## src/rtl/svfloat_pkg.sv

```systemverilog
`default_nettype none
// ============================================================================
// Module : svfloat (package)
// Float typedefs, divider state encoding and shared sizing helpers.
// Rev    : 1.0
// ============================================================================
package svfloat;

    typedef struct packed {
        logic        s;
        logic [7:0]  e;
        logic [22:0] m;
    } float32;

    typedef enum logic [1:0] {
        IDLE = 2'd0,
        DIV  = 2'd1,
        DONE = 2'd2
    } div_state_t;

    // Quotient width shared by the divider and the downstream packer.
    function automatic int div_qw(input int man_width);
        return man_width + 3;
    endfunction

endpackage
`default_nettype wire

```

## src/rtl/svfloat_msb.sv

```systemverilog
`default_nettype none
// ============================================================================
// Module : svfloat_msb
// Index of the most significant set bit (0 when the input is zero).
// Rev    : 1.0
// ============================================================================
module svfloat_msb #(
    parameter  int W  = 23,
    localparam int IW = (W > 1) ? $clog2(W) : 1
) (
    input  logic [W-1:0]  i_v,
    output logic [IW-1:0] o_idx
);

    always_comb begin
        o_idx = '0;
        for (int i = 0; i < W; i++) begin
            if (i_v[i]) o_idx = IW'(i);
        end
    end

endmodule
`default_nettype wire

```

## src/rtl/svfloat_unpacker.sv

```systemverilog
`default_nettype none
// ============================================================================
// Module : svfloat_unpacker
// Classifies one operand and returns its true exponent and normalised mantissa.
// Rev    : 1.0
// ============================================================================
module svfloat_unpacker #(
    parameter int EXP_W = 8,
    parameter int MAN_W = 23
) (
    input  logic [EXP_W-1:0]        i_e,
    input  logic [MAN_W-1:0]        i_m,
    output logic                    o_zero,
    output logic                    o_inf,
    output logic                    o_nan,
    output logic signed [EXP_W+1:0] o_texp,
    output logic [MAN_W:0]          o_man
);

    localparam int BIAS = 2 ** (EXP_W - 1) - 1;
    localparam int EW   = EXP_W + 2;
    localparam int IW   = (MAN_W > 1) ? $clog2(MAN_W) : 1;

    logic [IW-1:0] w_msb;
    logic          w_emax;
    logic          w_emin;
    logic          w_mzero;

    svfloat_msb #(.W(MAN_W)) u_msb (
        .i_v   (i_m),
        .o_idx (w_msb)
    );

    always_comb begin
        w_emax  = &i_e;
        w_emin  = ~|i_e;
        w_mzero = ~|i_m;
        o_zero  = w_emin & w_mzero;
        o_inf   = w_emax & w_mzero;
        o_nan   = w_emax & ~w_mzero;
        if (w_emin) begin
            // Denormal: shift the leading one into the hidden-bit position.
            o_texp = EW'(1 - BIAS - MAN_W + int'(w_msb));
            o_man  = (MAN_W + 1)'({1'b0, i_m} << (MAN_W - int'(w_msb)));
        end else begin
            o_texp = EW'(int'(i_e) - BIAS);
            o_man  = {1'b1, i_m};
        end
    end

endmodule
`default_nettype wire

```

## src/rtl/svfloat_div_iter.sv

```systemverilog
`default_nettype none
// ============================================================================
// Module : svfloat_div_iter
// Iterative restoring FP divider, one quotient bit per clock, unrounded output.
// Rev    : 1.0
// ============================================================================
module svfloat_div_iter
    import svfloat::*;
#(
    parameter type float = svfloat::float32
) (
    input  logic                             clk,
    input  logic                             rst,
    input  logic                             in_valid,
    output logic                             in_ready,
    input  float                             in_a,
    input  float                             in_b,
    output logic                             out_valid,
    input  logic                             out_ready,
    output logic                             out_is_inf,
    output logic                             out_is_nan,
    output logic                             out_is_zero,
    output logic                             out_sign,
    output logic signed [$bits(in_a.e)+1:0]  out_exp,
    output logic [div_qw($bits(in_a.m))-1:0] out_man
);

    localparam int EXP_W = $bits(in_a.e);
    localparam int MAN_W = $bits(in_a.m);
    localparam int EW    = EXP_W + 2;
    localparam int QW    = div_qw(MAN_W);
    localparam int OFRAC = MAN_W + 2;
    localparam int RW    = OFRAC;  // partial remainder width equals the fraction width
    localparam int CW    = $clog2(QW + 1);

    div_state_t           r_state;
    logic [CW-1:0]        r_cnt;
    logic [RW-1:0]        r_rem;
    logic [MAN_W:0]       r_mb;
    logic [QW-2:0]        r_q;

    logic                 w_a_zero, w_a_inf, w_a_nan;
    logic                 w_b_zero, w_b_inf, w_b_nan;
    logic signed [EW-1:0] w_ea, w_eb;
    logic [MAN_W:0]       w_ma, w_mb;
    logic                 w_nan, w_inf, w_zero;
    logic [RW:0]          w_diff;
    logic                 w_ge;
    logic [RW-1:0]        w_rem_next;
    logic                 w_sticky;

    svfloat_unpacker #(.EXP_W(EXP_W), .MAN_W(MAN_W)) u_unpack_a (
        .i_e    (in_a.e),
        .i_m    (in_a.m),
        .o_zero (w_a_zero),
        .o_inf  (w_a_inf),
        .o_nan  (w_a_nan),
        .o_texp (w_ea),
        .o_man  (w_ma)
    );

    svfloat_unpacker #(.EXP_W(EXP_W), .MAN_W(MAN_W)) u_unpack_b (
        .i_e    (in_b.e),
        .i_m    (in_b.m),
        .o_zero (w_b_zero),
        .o_inf  (w_b_inf),
        .o_nan  (w_b_nan),
        .o_texp (w_eb),
        .o_man  (w_mb)
    );

    always_comb begin
        w_nan      = w_a_nan | w_b_nan | (w_a_zero & w_b_zero) | (w_a_inf & w_b_inf);
        w_inf      = ~w_nan & (w_a_inf | w_b_zero);
        w_zero     = ~w_nan & ~w_inf & (w_a_zero | w_b_inf);
        w_diff     = {1'b0, r_rem} - {2'b00, r_mb};
        w_ge       = ~w_diff[RW];
        w_rem_next = w_ge ? w_diff[RW-1:0] : r_rem;
        w_sticky   = |w_rem_next;
    end

    always_ff @(posedge clk) begin
        if (rst) begin
            r_state     <= IDLE;
            r_cnt       <= '0;
            r_rem       <= '0;
            r_mb        <= '0;
            r_q         <= '0;
            in_ready    <= 1'b1;
            out_valid   <= 1'b0;
            out_is_inf  <= 1'b0;
            out_is_nan  <= 1'b0;
            out_is_zero <= 1'b0;
            out_sign    <= 1'b0;
            out_exp     <= '0;
            out_man     <= '0;
        end else begin
            case (r_state)
                IDLE: begin
                    if (in_valid) begin
                        r_state     <= DIV;
                        in_ready    <= 1'b0;
                        r_cnt       <= '0;
                        r_rem       <= {1'b0, w_ma};
                        r_mb        <= w_mb;
                        r_q         <= '0;
                        out_is_nan  <= w_nan;
                        out_is_inf  <= w_inf;
                        out_is_zero <= w_zero;
                        out_sign    <= w_nan ? 1'b0 : (in_a.s ^ in_b.s);
                        out_exp     <= (w_nan | w_inf | w_zero) ? '0 : (w_ea - w_eb);
                        out_man     <= '0;
                    end
                end
                DIV: begin
                    if (out_is_nan | out_is_inf | out_is_zero) begin
                        // Special result already latched; just publish it.
                        r_state   <= DONE;
                        out_valid <= 1'b1;
                    end else begin
                        r_rem <= {w_rem_next[RW-2:0], 1'b0};
                        r_q   <= {r_q[QW-3:0], w_ge};
                        r_cnt <= r_cnt + 1'b1;
                        if (r_cnt == CW'(QW - 1)) begin
                            r_state   <= DONE;
                            out_valid <= 1'b1;
                            out_man   <= {r_q, w_ge | w_sticky};
                        end
                    end
                end
                DONE: begin
                    if (out_ready) begin
                        r_state   <= IDLE;
                        out_valid <= 1'b0;
                        in_ready  <= 1'b1;
                    end
                end
                default: begin
                    r_state   <= IDLE;
                    out_valid <= 1'b0;
                    in_ready  <= 1'b1;
                end
            endcase
        end
    end

endmodule
`default_nettype wire

```

## config.mk

```make
export PLATFORM = ihp-sg13g2
export DESIGN_NAME = svfloat_div_iter
export DESIGN_NICKNAME = d
export VERILOG_FILES = /design/src/rtl/svfloat_pkg.sv /design/src/rtl/svfloat_msb.sv /design/src/rtl/svfloat_unpacker.sv /design/src/rtl/svfloat_div_iter.sv
export SDC_FILE = /design/constraint.sdc
export NUM_CORES = 1
export LEC_CHECK = 0
export ABC_AREA = 1
export BUFFER_PORTS_ARGS = -buffer_cell sg13g2_buf_2
export CORE_MARGIN = 22
export CORE_UTILIZATION = 56
export DETAILED_ROUTE_END_ITERATION = 10
export HOLD_SLACK_MARGIN = 0.12
export PLACE_DENSITY_LB_ADDON = 0.1
export SLEW_MARGIN = 10
export SYNTH_ARGS = -nofsm -noshare
export SYNTH_HDL_FRONTEND = slang
export SYNTH_HIERARCHICAL = 1
export SYNTH_SLANG_ARGS = --single-unit
export TNS_END_PERCENT = 10
```

## constraint.sdc

```tcl
create_clock -name clk -period 2.8 [get_ports clk]
set_input_delay 0.28 -clock clk [delete_from_list [all_inputs] [get_ports clk]]
set_output_delay 0.28 -clock clk [all_outputs]
set_load 0.02 [all_outputs]
```

=== After elaboration in Yosys (flattened, before gate mapping) ===
Cells that the tools add are included.

* Word-level logic and storage cells: 154
* Bits in registers: 123
* Output and inout bits: 42
* Input bits: 68

* Shifts and indexed selects: 2
* Bitwise gates (word level): 27
* Equal/unequal tests: 8
* Add/sub/neg operators: 9
* Reduce and logical (&&, ||, !) cells: 19
* Multiplexer cells: 76

{| class="wikitable"
|+ Operators with widths
! cell !! number
|-
| 5-bit 2-to-1 mux || 44
|-
| 25-bit 2-to-1 mux || 5
|-
| 25-bit case mux with 2 select lines || 2
|-
| 26-bit 2-to-1 mux || 3
|-
| 23-bit by 32-bit << shifter with 24-bit output || 2
|-
| 26-bit case mux with 2 select lines || 1
|-
| 24-bit 2-to-1 mux || 2
|-
| 23-bit OR reduction || 2
|-
| 10-bit 2-to-1 mux || 3
|-
| 25-bit by 24-bit subtractor with 26-bit output || 1
|-
| 25-bit OR reduction || 1
|-
| 9-bit by 6-bit adder with 10-bit output (first input constant) || 2
|-
| 8-bit by 7-bit subtractor with 9-bit output (second input constant) || 2
|-
| 8-bit AND reduction || 2
|-
| 8-bit OR reduction || 2
|-
| 3-bit AND reduction || 4
|-
| 5-bit by 5-bit subtractor with 6-bit output (first input constant) || 2
|-
| 1-bit bitwise AND || 11
|-
| 1-bit bitwise OR || 10
|-
| 5-bit case mux with 2 select lines || 1
|-
| 10-bit subtractor || 1
|-
| 1-bit 2-to-1 mux || 8
|-
| 2-bit 2-to-1 mux || 4
|-
| 2-bit != test (second input constant) || 4
|-
| other kinds (14) || 22
|}

=== Longest topological paths before layout ===
Gate-level depths: netlist (run 1).

* Depth after elaboration: 27
* Gate-level depth with buffers: 39
* Gate-level depth less buffers: 37

=== Modules after synthesis ===
The synthesis (run 1) kept the hierarchy.

{| class="wikitable"
|+ Modules (own cells, without submodules)
! module !! area each (µm²) !! times used !! seq. area each (µm²) !! cells an instance
|-
| svfloat_div_iter || 12753.1 || 1 || 6025.6 || 897
|-
| svfloat_unpacker at u_unpack_a || 3311.2 || 1 || 0.0 || 374
|-
| svfloat_unpacker at u_unpack_b || 3111.7 || 1 || 0.0 || 374
|-
| svfloat_msb || 540.7 || 2 || 0.0 || 59
|}

=== Worst setup path after synthesis (run 1) ===
Ideal clock, no wire load.

* Path type: input -> register
* Start point: input port in_b[2] (netlist bit)
* End point: register out_exp[9]
* Slack: 39 ps
* Setup time: 119 ps
* Path buffers: 2
* Data required time: 2681 ps
* Cell stages on the path: 38
* Arrival time: 2642 ps
* Cell sequence: inv_4 -> nand2_2 -> nand2_2 -> nand2_2 -> nand2_2 -> nand2_2 -> nand2_2 -> nand2_2 -> nand2_2 -> nand2_2 -> nand2_2 -> nand2_2 -> nand2_2 -> nand2_2 -> nand2_2 -> nand2_2 -> nand2_2 -> nand2_2 -> [2 not listed] -> buf_4 -> nor2_1 -> o21ai_1 -> o21ai_1 -> xnor2_1 -> a21oi_1 -> a21oi_1 -> o21ai_1 -> nand2_1 -> nand3_1 -> nand2_1 -> inv_1 -> a21oi_1 -> a21oi_1 -> a21oi_1 -> o21ai_1 -> a21oi_1 -> a21o_1

* Cells in the longest elaborated chain, start to end: 25
* Elaborated cells on any way between the ends: 44
* Classes of those cells: 2 x add/sub; 23 x mux; 17 x bitwise; 2 x reduce/logical

{| class="wikitable"
|+ Ends and longest elaborated chain
! what !! line !! text
|-
| from (decl) || svfloat_div_iter.sv:17 || <nowiki>input float in_b,</nowiki>
|-
| 5-bit 2-to-1 mux (21 in a row) || svfloat_msb.sv:18 || <nowiki>if (i_v[i]) o_idx = IW'(i);</nowiki>
|-
| named net u_unpack_b.w_msb[0] || svfloat_unpacker.sv:24 || <nowiki>logic [IW-1:0] w_msb;</nowiki>
|-
| 9-bit by 6-bit adder with 10-bit output || svfloat_unpacker.sv:43 || <nowiki>o_texp = EW'(1 - BIAS - MAN_W + int'(w_msb));</nowiki>
|-
| 10-bit 2-to-1 mux || svfloat_unpacker.sv:41 || <nowiki>if (w_emin) begin</nowiki>
|-
| named net w_eb[1] || svfloat_div_iter.sv:44 || <nowiki>logic signed [EW-1:0] w_ea, w_eb;</nowiki>
|-
| 10-bit subtractor || svfloat_div_iter.sv:111 || <nowiki>out_exp <= (w_nan | w_inf | w_zero) ? '0 : (w_ea - w_eb);</nowiki>
|-
| 10-bit 2-to-1 mux || svfloat_div_iter.sv:111 ||
|-
| to (signal assigned) || svfloat_div_iter.sv:111 ||
|-
| to (decl) || svfloat_div_iter.sv:24 || <nowiki>output logic signed [$bits(in_a.e)+1:0] out_exp,</nowiki>
|}

The timed path passes the listed nets, and every way through them passes these cells.
A chain may end at the register's enable or synchronous reset.

=== Worst setup path after layout (run 1) ===
* Start point: register r_rem[1]
* End point: register out_man[0]

* Cells in the longest elaborated chain, start to end: 7
* Elaborated cells on any way between the ends: 8
* Classes of those cells: 1 x add/sub; 4 x mux; 2 x bitwise; 1 x reduce/logical

{| class="wikitable"
|+ Ends and longest elaborated chain
! what !! line !! text
|-
| from (decl) || svfloat_div_iter.sv:38 || <nowiki>logic [RW-1:0] r_rem;</nowiki>
|-
| from (signal assigned) || svfloat_div_iter.sv:104 || <nowiki>r_rem <= {1'b0, w_ma};</nowiki>
|-
| from (signal assigned) || svfloat_div_iter.sv:121 || <nowiki>r_rem <= {w_rem_next[RW-2:0], 1'b0};</nowiki>
|-
| 25-bit by 24-bit subtractor with 26-bit output || svfloat_div_iter.sv:76 || <nowiki>w_diff = {1'b0, r_rem} - {2'b00, r_mb};</nowiki>
|-
| 25-bit 2-to-1 mux || svfloat_div_iter.sv:78 || <nowiki>w_rem_next = w_ge ? w_diff[RW-1:0] : r_rem;</nowiki>
|-
| 25-bit OR reduction || svfloat_div_iter.sv:79 || <nowiki>w_sticky = |w_rem_next;</nowiki>
|-
| 1-bit bitwise OR * || svfloat_div_iter.sv:127 || <nowiki>out_man <= {r_q, w_ge | w_sticky};</nowiki>
|-
| 26-bit 2-to-1 mux * || svfloat_div_iter.sv:124 || <nowiki>if (r_cnt == CW'(QW - 1)) begin</nowiki>
|-
| 26-bit 2-to-1 mux * || svfloat_div_iter.sv:116 || <nowiki>if (out_is_nan | out_is_inf | out_is_zero) begin</nowiki>
|-
| 26-bit case mux with 2 select lines * || svfloat_div_iter.sv:98 || <nowiki>case (r_state)</nowiki>
|-
| to (signal assigned) || svfloat_div_iter.sv:127 ||
|-
| to (decl) || svfloat_div_iter.sv:25 || <nowiki>output logic [div_qw($bits(in_a.m))-1:0] out_man</nowiki>
|}

Mark *: on every way between the ends. The rest lies on a longest branch, timed or not. The select of a mux whose other input is x is not followed.

==> results.ini, run 1 <==
[synth]
synth.distinct_cells=33
ys_ff_latch=123
syn_area_mm2=0.0203
dominantRegCellSynth=dfrbpq_1
yosysWarningCount=7
yosysSeqAreaShare=0.297
netlist_instances=1763
synth_area_per_cell_um2=11.5

[die]
die-area_mm2=0.0549
die_y_um=234
n_tap_cell=0
die_x_um=234
core_region_area_mm2=0.0359
rows=50
io_pins=110
initial_core_util=0.564

[min_path]
hold_class=primary input to flop

[sta]
finalCritPeriodShare=1.21
fin_worst_skew_ns=0.00924
finalSetupViolations=26
period_needed_ns=3.40
maxSlewHeadroom=0.857
fmax_mhz=294
tns_ns=-9.56
hold_ws_ns=0.170
worstMarginPinSlew_ns=0.359
rsz0062_at_grt=true
drv_fanout=1
hold_violations=0
slew_viol_final=0
layout_setup_ws_ns=-0.596

[pwr]
power_density_mw_per_mm2=294
peakVddDrop_uv=5960
leakage_nw=811

[setup_path]
cp_data_required_time_ns=3.04
arrival_ns=3.64
crit_type=flop to flop
critPathMaxStageDelay_ns=0.20
path_max_fanout=8
end_kind=flop
slowest_stage=dfrbpq_2
critPathLaunchType=flop

[finish]
area_delta_synth_final_pct=23.0
final_nets=2294
diodes=0
drive_gt1_frac=0.148
final_common_cell=nand2_1
finalInstanceArea_mm2=0.0249
layout.cells.non_filler=2229
fillers=1925
mostFrequentLayoutCells=275 x nand2_1, 269 x buf_1, 256 x nand3_1

[route]
ant_nets=0
drc_errors=0
dr.pass1.iters=5
postRouteWirelength_um=54700
routedWlPerCell_um=24.5
vias=13704
drt_first_iter_violations=1073
viasPerCell=6.15

[place]
place_area_mm2=0.0224
portBuffers=109
dp.cells=2073
dp_hpwl_um=41400
pre_cts_slack_ns=-0.131
place.gp.congestion=0.576

[clocking]
cts_tree=built
clock_path_buffers=3
ctsHtreeMaxLevel=5
clock-root-buffer=buf_8
clock_sinks=123
clkLatencyLatePin_ns=0.36
cts_inserted_buffers=49
cts.clk_slew.worst_paths_ns=0.02

[grt]
grt_pass1_wl_um=84500
grt_pass1_vias=13095
antenna_found_initial=0
track_usage=0.130
grt_max_degree=17
gr-total-overflow=0

[run_status]
outcome=finished with violations
violations=max-fanout violations, negative setup slack

[flow_run]
timing.max_cap.violations=0

[kinds of logic after synthesis]
group           after synthesis  share of synthesized area
simple gates                944                      0.394
compound gates              355                      0.168
buf+inv                     303                      0.114
flops                       123                      0.297
xor+xnor                     37                     0.0265
other cells                   1                   0.000358
[routing by layer]
layer / vias up / track usage / wire (um)
Metal5: - / 0 / 128
Metal4: 14 / 0.0116 / 4770
Metal3: 718 / 0.206 / 24000
Metal2: 6211 / 0.316 / 25800
Metal1: 6761 / - / -
[stage by stage]
stage	utilization	power [mW]
6_report	0.694	7.33
5_1_grt	0.694	7.65
4_1_cts	0.685	7.04
3_5_place_dp	0.624	4.46
3_3_place_gp	0.624	4.43
2_1_floorplan	-	3.97
[state kept, by name (all words and copies together), names as in the netlist]
| register | count |
|---|---|
| out_man | 26 |
| r_q | 25 |
| r_rem | 25 |
| r_mb | 24 |
| out_exp | 10 |
| r_cnt | 5 |
| r_state | 2 |
| in_ready | 1 |
| out_is_inf | 1 |
| out_is_nan | 1 |
| out_is_zero | 1 |
| out_sign | 1 |
| out_valid | 1 |
[power breakdown]
| part | internal [mW] | switching (mW) |
|---|---|---|
| clock network | 1.69 | 0.692 |
| registers | 2.65 | 0.120 |
| logic | 0.864 | 1.31 |
| total | 5.21 | 2.12 |
[timing repair]
action,CTS,global route
gates resized for setup,5,60
endpoints found under the setup margin,7,28
pin swaps,9,16
setup buffers,90,18
hold buffers,0,0
[worst max-delay path: cells and delay by family, from the launching register on]
kind / cells / cell delay (ns)
compound gates: 2 / 0.10
buf+inv: 3 / 0.23
simple gates: 30 / 2.75
flops: 1 / 0.20
[final timing paths]
kind | startpoint | to | slack [ns] | depth (start not counted)
setup / recovery | r_rem[1]$_SDFFE_PP0P_ | out_man[0]$_SDFFE_PP0P_ | -0.60 | 35
hold / removal | out_ready | r_state[1]$_SDFFE_PP0P_ | 0.17 | 3
setup reg to reg | r_rem[1]$_SDFFE_PP0P_ | out_man[0]$_SDFFE_PP0P_ | -0.60 | 35
hold reg to reg | out_man[2]$_SDFFE_PP0P_ | out_man[2]$_SDFFE_PP0P_ | 0.28 | 2
[final cells by class]
| type | instances | area (um2) | share of cell area |
|---|---|---|---|
| Clock buffer | 49 | 1500 | 0.0604 |
| Clock inverter | 5 | 27.2 | 0.00109 |
| Inverter | 197 | 1160 | 0.0467 |
| Multi-Input combinational cell | 1336 | 12100 | 0.486 |
| Sequential cell | 123 | 6030 | 0.242 |
| Tie cell | 123 | 893 | 0.0358 |
| Timing Repair Buffer | 396 | 3180 | 0.128 |
[synth_stat cells, types with 18 or more instances]
library cell | n | share of area
a21oi_1 | 159 | 0.071
a22oi_1 | 61 | 0.033
buf_1 | 70 | 0.025
dfrbpq_1 | 123 | 0.30
inv_1 | 172 | 0.046
nand2_1 | 313 | 0.11
nand2_2 | 57 | 0.031
nand2b_1 | 43 | 0.019
nand3_1 | 256 | 0.11
nand4_1 | 18 | 0.0097
nor2_1 | 136 | 0.049
nor2b_1 | 44 | 0.020
nor3_1 | 34 | 0.015
nor4_1 | 18 | 0.0097
o21ai_1 | 119 | 0.053
xnor2_1 | 34 | 0.024
Power figures use the tool's default switching activity.
==> run 2: changes to the inputs <==
--- a/config.mk
+++ b/config.mk
@@ -8,10 +8,11 @@
 export ABC_AREA = 1
 export BUFFER_PORTS_ARGS = -buffer_cell sg13g2_buf_2
 export CORE_MARGIN = 22
-export CORE_UTILIZATION = 56
+export CORE_UTILIZATION = 42
 export DETAILED_ROUTE_END_ITERATION = 10
 export HOLD_SLACK_MARGIN = 0.12
 export PLACE_DENSITY_LB_ADDON = 0.1
+export SETUP_SLACK_MARGIN = 0.5
 export SLEW_MARGIN = 10
 export SYNTH_ARGS = -nofsm -noshare
 export SYNTH_HDL_FRONTEND = slang
==> constraint.sdc (replaced) <==
create_clock -name clk -period 2.8 [get_ports clk]
set_input_delay 0.28 -clock clk [delete_from_list [all_inputs] [get_ports clk]]
set_output_delay 0.28 -clock clk [all_outputs]
set_load 0.05 [all_outputs]
==> run 2 against run 1 <==
Against the previous run:
- the flow still finishes with violations (max-fanout violations, negative setup slack)
- count of clock-buffer cells in the layout grew 1
- total power grew 2.5%
- combinational power grew 8%
- wire length shrank 0.66%
- first-iteration DRC count shrank 36%
- sequential power is essentially flat
- global-route usage shrank 2.7 points
- sequential cell count is the same
- cell area grew 3.3%
- via count shrank 3.5%
- critical endpoint unchanged
- largest power group unchanged
==> results.ini, run 2 (synthesis gave the netlist of run 1 again) <==
[run_status]
outcome=finished with violations
violations=max-fanout violations, negative setup slack

[clocking]
clock_sinks=123
clock-root-buffer=buf_8
ctsHtreeMaxLevel=5
clock_path_buffers=3
cts_inserted_buffers=49
clkLatencyLatePin_ns=0.37
cts.clk_slew.worst_paths_ns=0.02
cts_tree=built

[sta]
hold_ws_ns=0.154
hold_violations=0
layout_setup_ws_ns=-0.384
maxSlewHeadroom=0.872
slew_viol_final=0
finalSetupViolations=26
drv_fanout=1
fin_worst_skew_ns=0.0137
period_needed_ns=3.18
fmax_mhz=314
worstMarginPinSlew_ns=0.320
finalCritPeriodShare=1.14
rsz0062_at_grt=true

[finish]
final_common_cell=buf_1
area_delta_synth_final_pct=27.1
top_regs=out_man: 26 flops, r_q: 25 flops, r_rem: 25 flops
largest_reg_flops=26
fin_util=0.545
drive_gt1_frac=0.164
diodes=0
mostFrequentLayoutCells=303 x buf_1, 261 x nand2_1, 256 x nand3_1
final_nets=2352
layout.cells.non_filler=2288
largest-register=out_man

[pwr]
leakage_nw=1450
peakVddDrop_uv=9080
power.total_mw=7.51
power_density_mw_per_mm2=292

[route]
vias=13226
drt_first_iter_violations=687
top_layer_used=Metal4
dr.pass1.iters=5
postRouteWirelength_um=54300
routedWlPerCell_um=23.7
viasPerCell=5.78
ant_nets=0
wl_metal2_um=27300
drc_errors=0
metal3_length_um=24200
wl_metal4_um=2810

[die]
die_x_um=264
die_y_um=264
core_region_area_mm2=0.0473
io_pins=110
die-area_mm2=0.0695
initial_core_util=0.429
rows=57
n_tap_cell=0

[setup_path]
end_kind=flop
critPathLaunchType=flop
cp_data_required_time_ns=3.04
r2r_end=out_man[0]$_SDFFE_PP0P_
crit_type=flop to flop
arrival_ns=3.43
slowest_stage=dfrbpq_2
r2r-start=r_rem[1]$_SDFFE_PP0P_
r2r_slack_ns=-0.38
critPathMostFrequentCell=buf_1
r2r_cells=39
critPathLaunch=r_rem[1]$_SDFFE_PP0P_
path_max_fanout=2
critPathMaxStageDelay_ns=0.19

[place]
pre_cts_slack_ns=-0.150
place.gp.congestion=0.528
portBuffers=109
dp_hpwl_um=43400
dp.cells=2155

[min_path]
min_to=r_state[1]$_SDFFE_PP0P_
min-delay-start=out_ready
hold_class=primary input to flop
min_path_cells=3

[grt]
gr-total-overflow=0
track_usage=0.103
grt_pass1_vias=13064
grt_pass1_wl_um=84500
grt_max_degree=17
antenna_found_initial=0

[flow_run]
timing.max_cap.violations=0

-- run 2: changes by cell type in the layout (fill, tap and decap cells not counted), sizes merged --
cell,previous run,this run
buf,445,503
dlygate4sd3,0,1
-- run 2: report_power, final --
group	internal [mW]	switching, mW
Combinational	1.00	1.34
Sequential	2.65	0.105
Clock	1.70	0.708
-- run 2: worst max path at each step --
stage                              endpoint  slack [ns]
finish              out_man[0]$_SDFFE_PP0P_       -0.38
global route        out_man[0]$_SDFFE_PP0P_       -0.64
CTS                 out_man[0]$_SDFFE_PP0P_       -0.13
detailed placement  out_man[0]$_SDFFE_PP0P_       -0.15
global placement    out_man[0]$_SDFFE_PP0P_       -0.07
floorplan           out_exp[9]$_SDFFE_PP0P_        0.17
-- run 2: cell type report --
cell class | count | area (um2)
inverters | 197 | 1180
flip-flops and latches | 123 | 6030
repair buffers | 454 | 3900
tie cells | 123 | 893
clock inverters | 5 | 27.2
multi-input cells | 1336 | 12200
fillers | 2942 | 21500
clock buffers | 50 | 1510
-- run 2: per-layer routing --
metal,GRT usage,vias up
Metal1,-,6864
Metal2,0.248,5991
Metal3,0.165,371
Metal4,0.00695,0
Metal5,0,-
-- run 2: what timing repair did --
action	CTS	global route
endpoints found under the hold margin	3	0
setup buffers	72	5
hold buffers	1	0
endpoints found under the setup margin	42	52
cloned	0	0
resized for setup	47	64
pin swaps	19	36
-- run 2: per-stage QoR --
step | instance area [um2] | setup TNS (ns)
global route | 25700 | -12.15
floorplan | 21200 | 0
global placement | 23100 | -0.0718
CTS | 25400 | -0.602
finish | 25700 | -5.51
detailed placement | 23100 | -0.653
-- run 2: worst max-delay path, delay by kind of cell, from the launching register on --
kind | cells | cell delay, ns
AND/OR/NAND/NOR | 23 | 1.85
buffers and inverters | 14 | 0.91
flip-flops | 1 | 0.19
AO/OA/AOI/OAI | 2 | 0.10
==> run 3: changes to the inputs <==
--- a/config.mk
+++ b/config.mk
@@ -8,7 +8,7 @@
 export ABC_AREA = 1
 export BUFFER_PORTS_ARGS = -buffer_cell sg13g2_buf_2
 export CORE_MARGIN = 22
-export CORE_UTILIZATION = 42
+export CORE_UTILIZATION = 56
 export DETAILED_ROUTE_END_ITERATION = 10
 export HOLD_SLACK_MARGIN = 0.12
 export PLACE_DENSITY_LB_ADDON = 0.1
==> run 3 against run 2 <==
Against the previous run:
- total power rose by 8.4%
- critical path type unchanged
- die area fell by 21%
- worst hold slack improved by 0.013 ns
- the run still ends with max-fanout violations, negative setup slack unresolved
- critical endpoint is now r_rem[24]$_SDFFE_PP0P_
- fmax fell by 16%
- largest power group is now combinational cells
- via count rose by 15%
- register-to-register slack got worse by 0.60 ns
- critical path depth fell by 2
- highest routed layer is now Metal5
- global-route usage rose by 4.2 points
- final cell count rose by 2.1%
==> results.ini, run 3 (synthesis gave the netlist of run 1 again) <==
[grt]
grtUsagemetal4=0.0273
use_metal3=0.216
grt_pass1_wl_um=92700
grt_pass1_vias=13825
grt_max_degree=17
grt.metal2_usage=0.351
track_usage=0.144
grt.busiest_layer=Metal2
antenna_found_initial=0
gr-total-overflow=0

[route]
dr.pass1.iters=5
drc_errors=0
drt_first_iter_violations=1576
routedWlPerCell_um=27.4
wl_metal2_um=27400
vias=15210
metal3_length_um=26200
ant_nets=0
wl_metal4_um=10000
viasPerCell=6.51
postRouteWirelength_um=64000

[sta]
finalSetupViolations=26
fmax_mhz=264
hold_violations=0
finalCritPeriodShare=1.35
period_needed_ns=3.79
slew_viol_final=0
drv_fanout=1
rsz0062_at_grt=true
worstMarginPinSlew_ns=0.445
layout_setup_ws_ns=-0.987
maxSlewHeadroom=0.823
fin_worst_skew_ns=0.0164

[finish]
fin_util=0.729
top_regs=out_man: 26 flops, r_q: 25 flops, r_rem: 25 flops
final_nets=2399
largest_reg_flops=26
area_delta_synth_final_pct=29.2
largest-register=out_man
final_common_cell=buf_1
mostFrequentLayoutCells=339 x buf_1, 261 x nand2_1, 256 x nand3_1
drive_gt1_frac=0.172
diodes=0
finalInstanceArea_mm2=0.0262

[setup_path]
critPathMostFrequentCell=nand2_2
critPathLaunchType=flop
end_kind=flop
cp_data_required_time_ns=3.04
arrival_ns=4.02
critPathMaxStageDelay_ns=0.22
path_max_fanout=2
crit_type=flop to flop
slowest_stage=dfrbpq_2

[pwr]
pwr-share-clk=0.298
switching_share=0.317
p_int_mw=5.56
peakVddDrop_uv=7120
comb_power_share=0.360
power_density_mw_per_mm2=311
power_frac_seq=0.342
leakage_nw=772
power_switching_mw=2.58

[run_status]
outcome=finished with violations
violations=max-fanout violations, negative setup slack

[clocking]
clock_path_buffers=3
clock-root-buffer=buf_8
ctsHtreeMaxLevel=5
cts_inserted_buffers=49
cts.clk_slew.worst_paths_ns=0.03
clock_sinks=123
cts_tree=built
clkLatencyLatePin_ns=0.38

[place]
place.gp.congestion=0.570
dp_hpwl_um=42100
place_area_mm2=0.0225
portBuffers=109

[flow_run]
timing.max_cap.violations=0

[min_path]
hold_class=primary input to flop

[die]
die-area_mm2=0.0549
initial_core_util=0.564
core_region_area_mm2=0.0359
rows=50
die_x_um=234
io_pins=110
die_y_um=234
n_tap_cell=0

run 3: path summary, 6_finish.rpt:
check                                               from                        to  slack (ns)  cells after the start
worst max register to register     r_rem[1]$_SDFFE_PP0P_    r_rem[24]$_SDFFE_PP0P_       -0.99                     37
worst max-delay path               r_rem[1]$_SDFFE_PP0P_    r_rem[24]$_SDFFE_PP0P_       -0.99                     37
worst min-delay path                           out_ready   r_state[1]$_SDFFE_PP0P_        0.17                      3
worst min register to register  out_man[12]$_SDFFE_PP0P_  out_man[12]$_SDFFE_PP0P_        0.29                      2
run 3: area by class of cell:
class / instances / area, um2
Timing Repair Buffer: 501 / 4270
Tie cell: 123 / 893
Multi-Input combinational cell: 1336 / 12300
Clock buffer: 51 / 1520
Sequential cell: 123 / 6030
Inverter: 197 / 1180
Fill cell: 1750 / 9740
Clock inverter: 5 / 27.2
run 3: timing repair:
item	4_1_cts	5_1_grt
endpoints found under the setup margin	30	48
hold endpoints to repair	3	0
setup buffers	183	17
pin swaps	25	39
hold buffers	1	0
gates resized for setup	51	97
run 3: critical path: cells and delay by family (launching register included):
family,cells,cell delay (ns)
DFF,1,0.22
and+or+nand+nor,24,2.40
buffers and inverters,9,0.69
AOI/OAI and AO/OA,3,0.24
xor gates and xnor gates,1,0.10
run 3: power by group through the flow:
stage                     sequential [mW]  combinational (mW)  clock (mW)
after detailed placement             2.78                1.77           0
final                                2.78                2.93        2.42
after CTS                            2.76                2.28        2.40
after global placement               2.78                1.73           0
after floorplan                      2.83                1.21           0
after global routing                 2.80                3.08        2.51
run 3: metrics by stage:
step           cells  total power [mW]  hold slack (ns)  TNS (ns)  setup WS (ns)
2_1_floorplan   1885              4.05            0.270         0          0.175
3_3_place_gp    2079              4.51            0.279         0         0.0111
3_5_place_dp    2079              4.55            0.281    -0.493         -0.153
4_1_cts         2319              7.45            0.153    -0.199         -0.116
5_1_grt         2336              8.39            0.164    -23.43          -1.13
6_report        2336              8.14            0.167    -20.19         -0.987
run 3: metal layers:
layer / part of all wire / vias to the layer above
Metal1: - / 6966
Metal2: 0.43 / 6843
Metal3: 0.41 / 1324
Metal4: 0.16 / 77
Metal5: 0.0060 / -
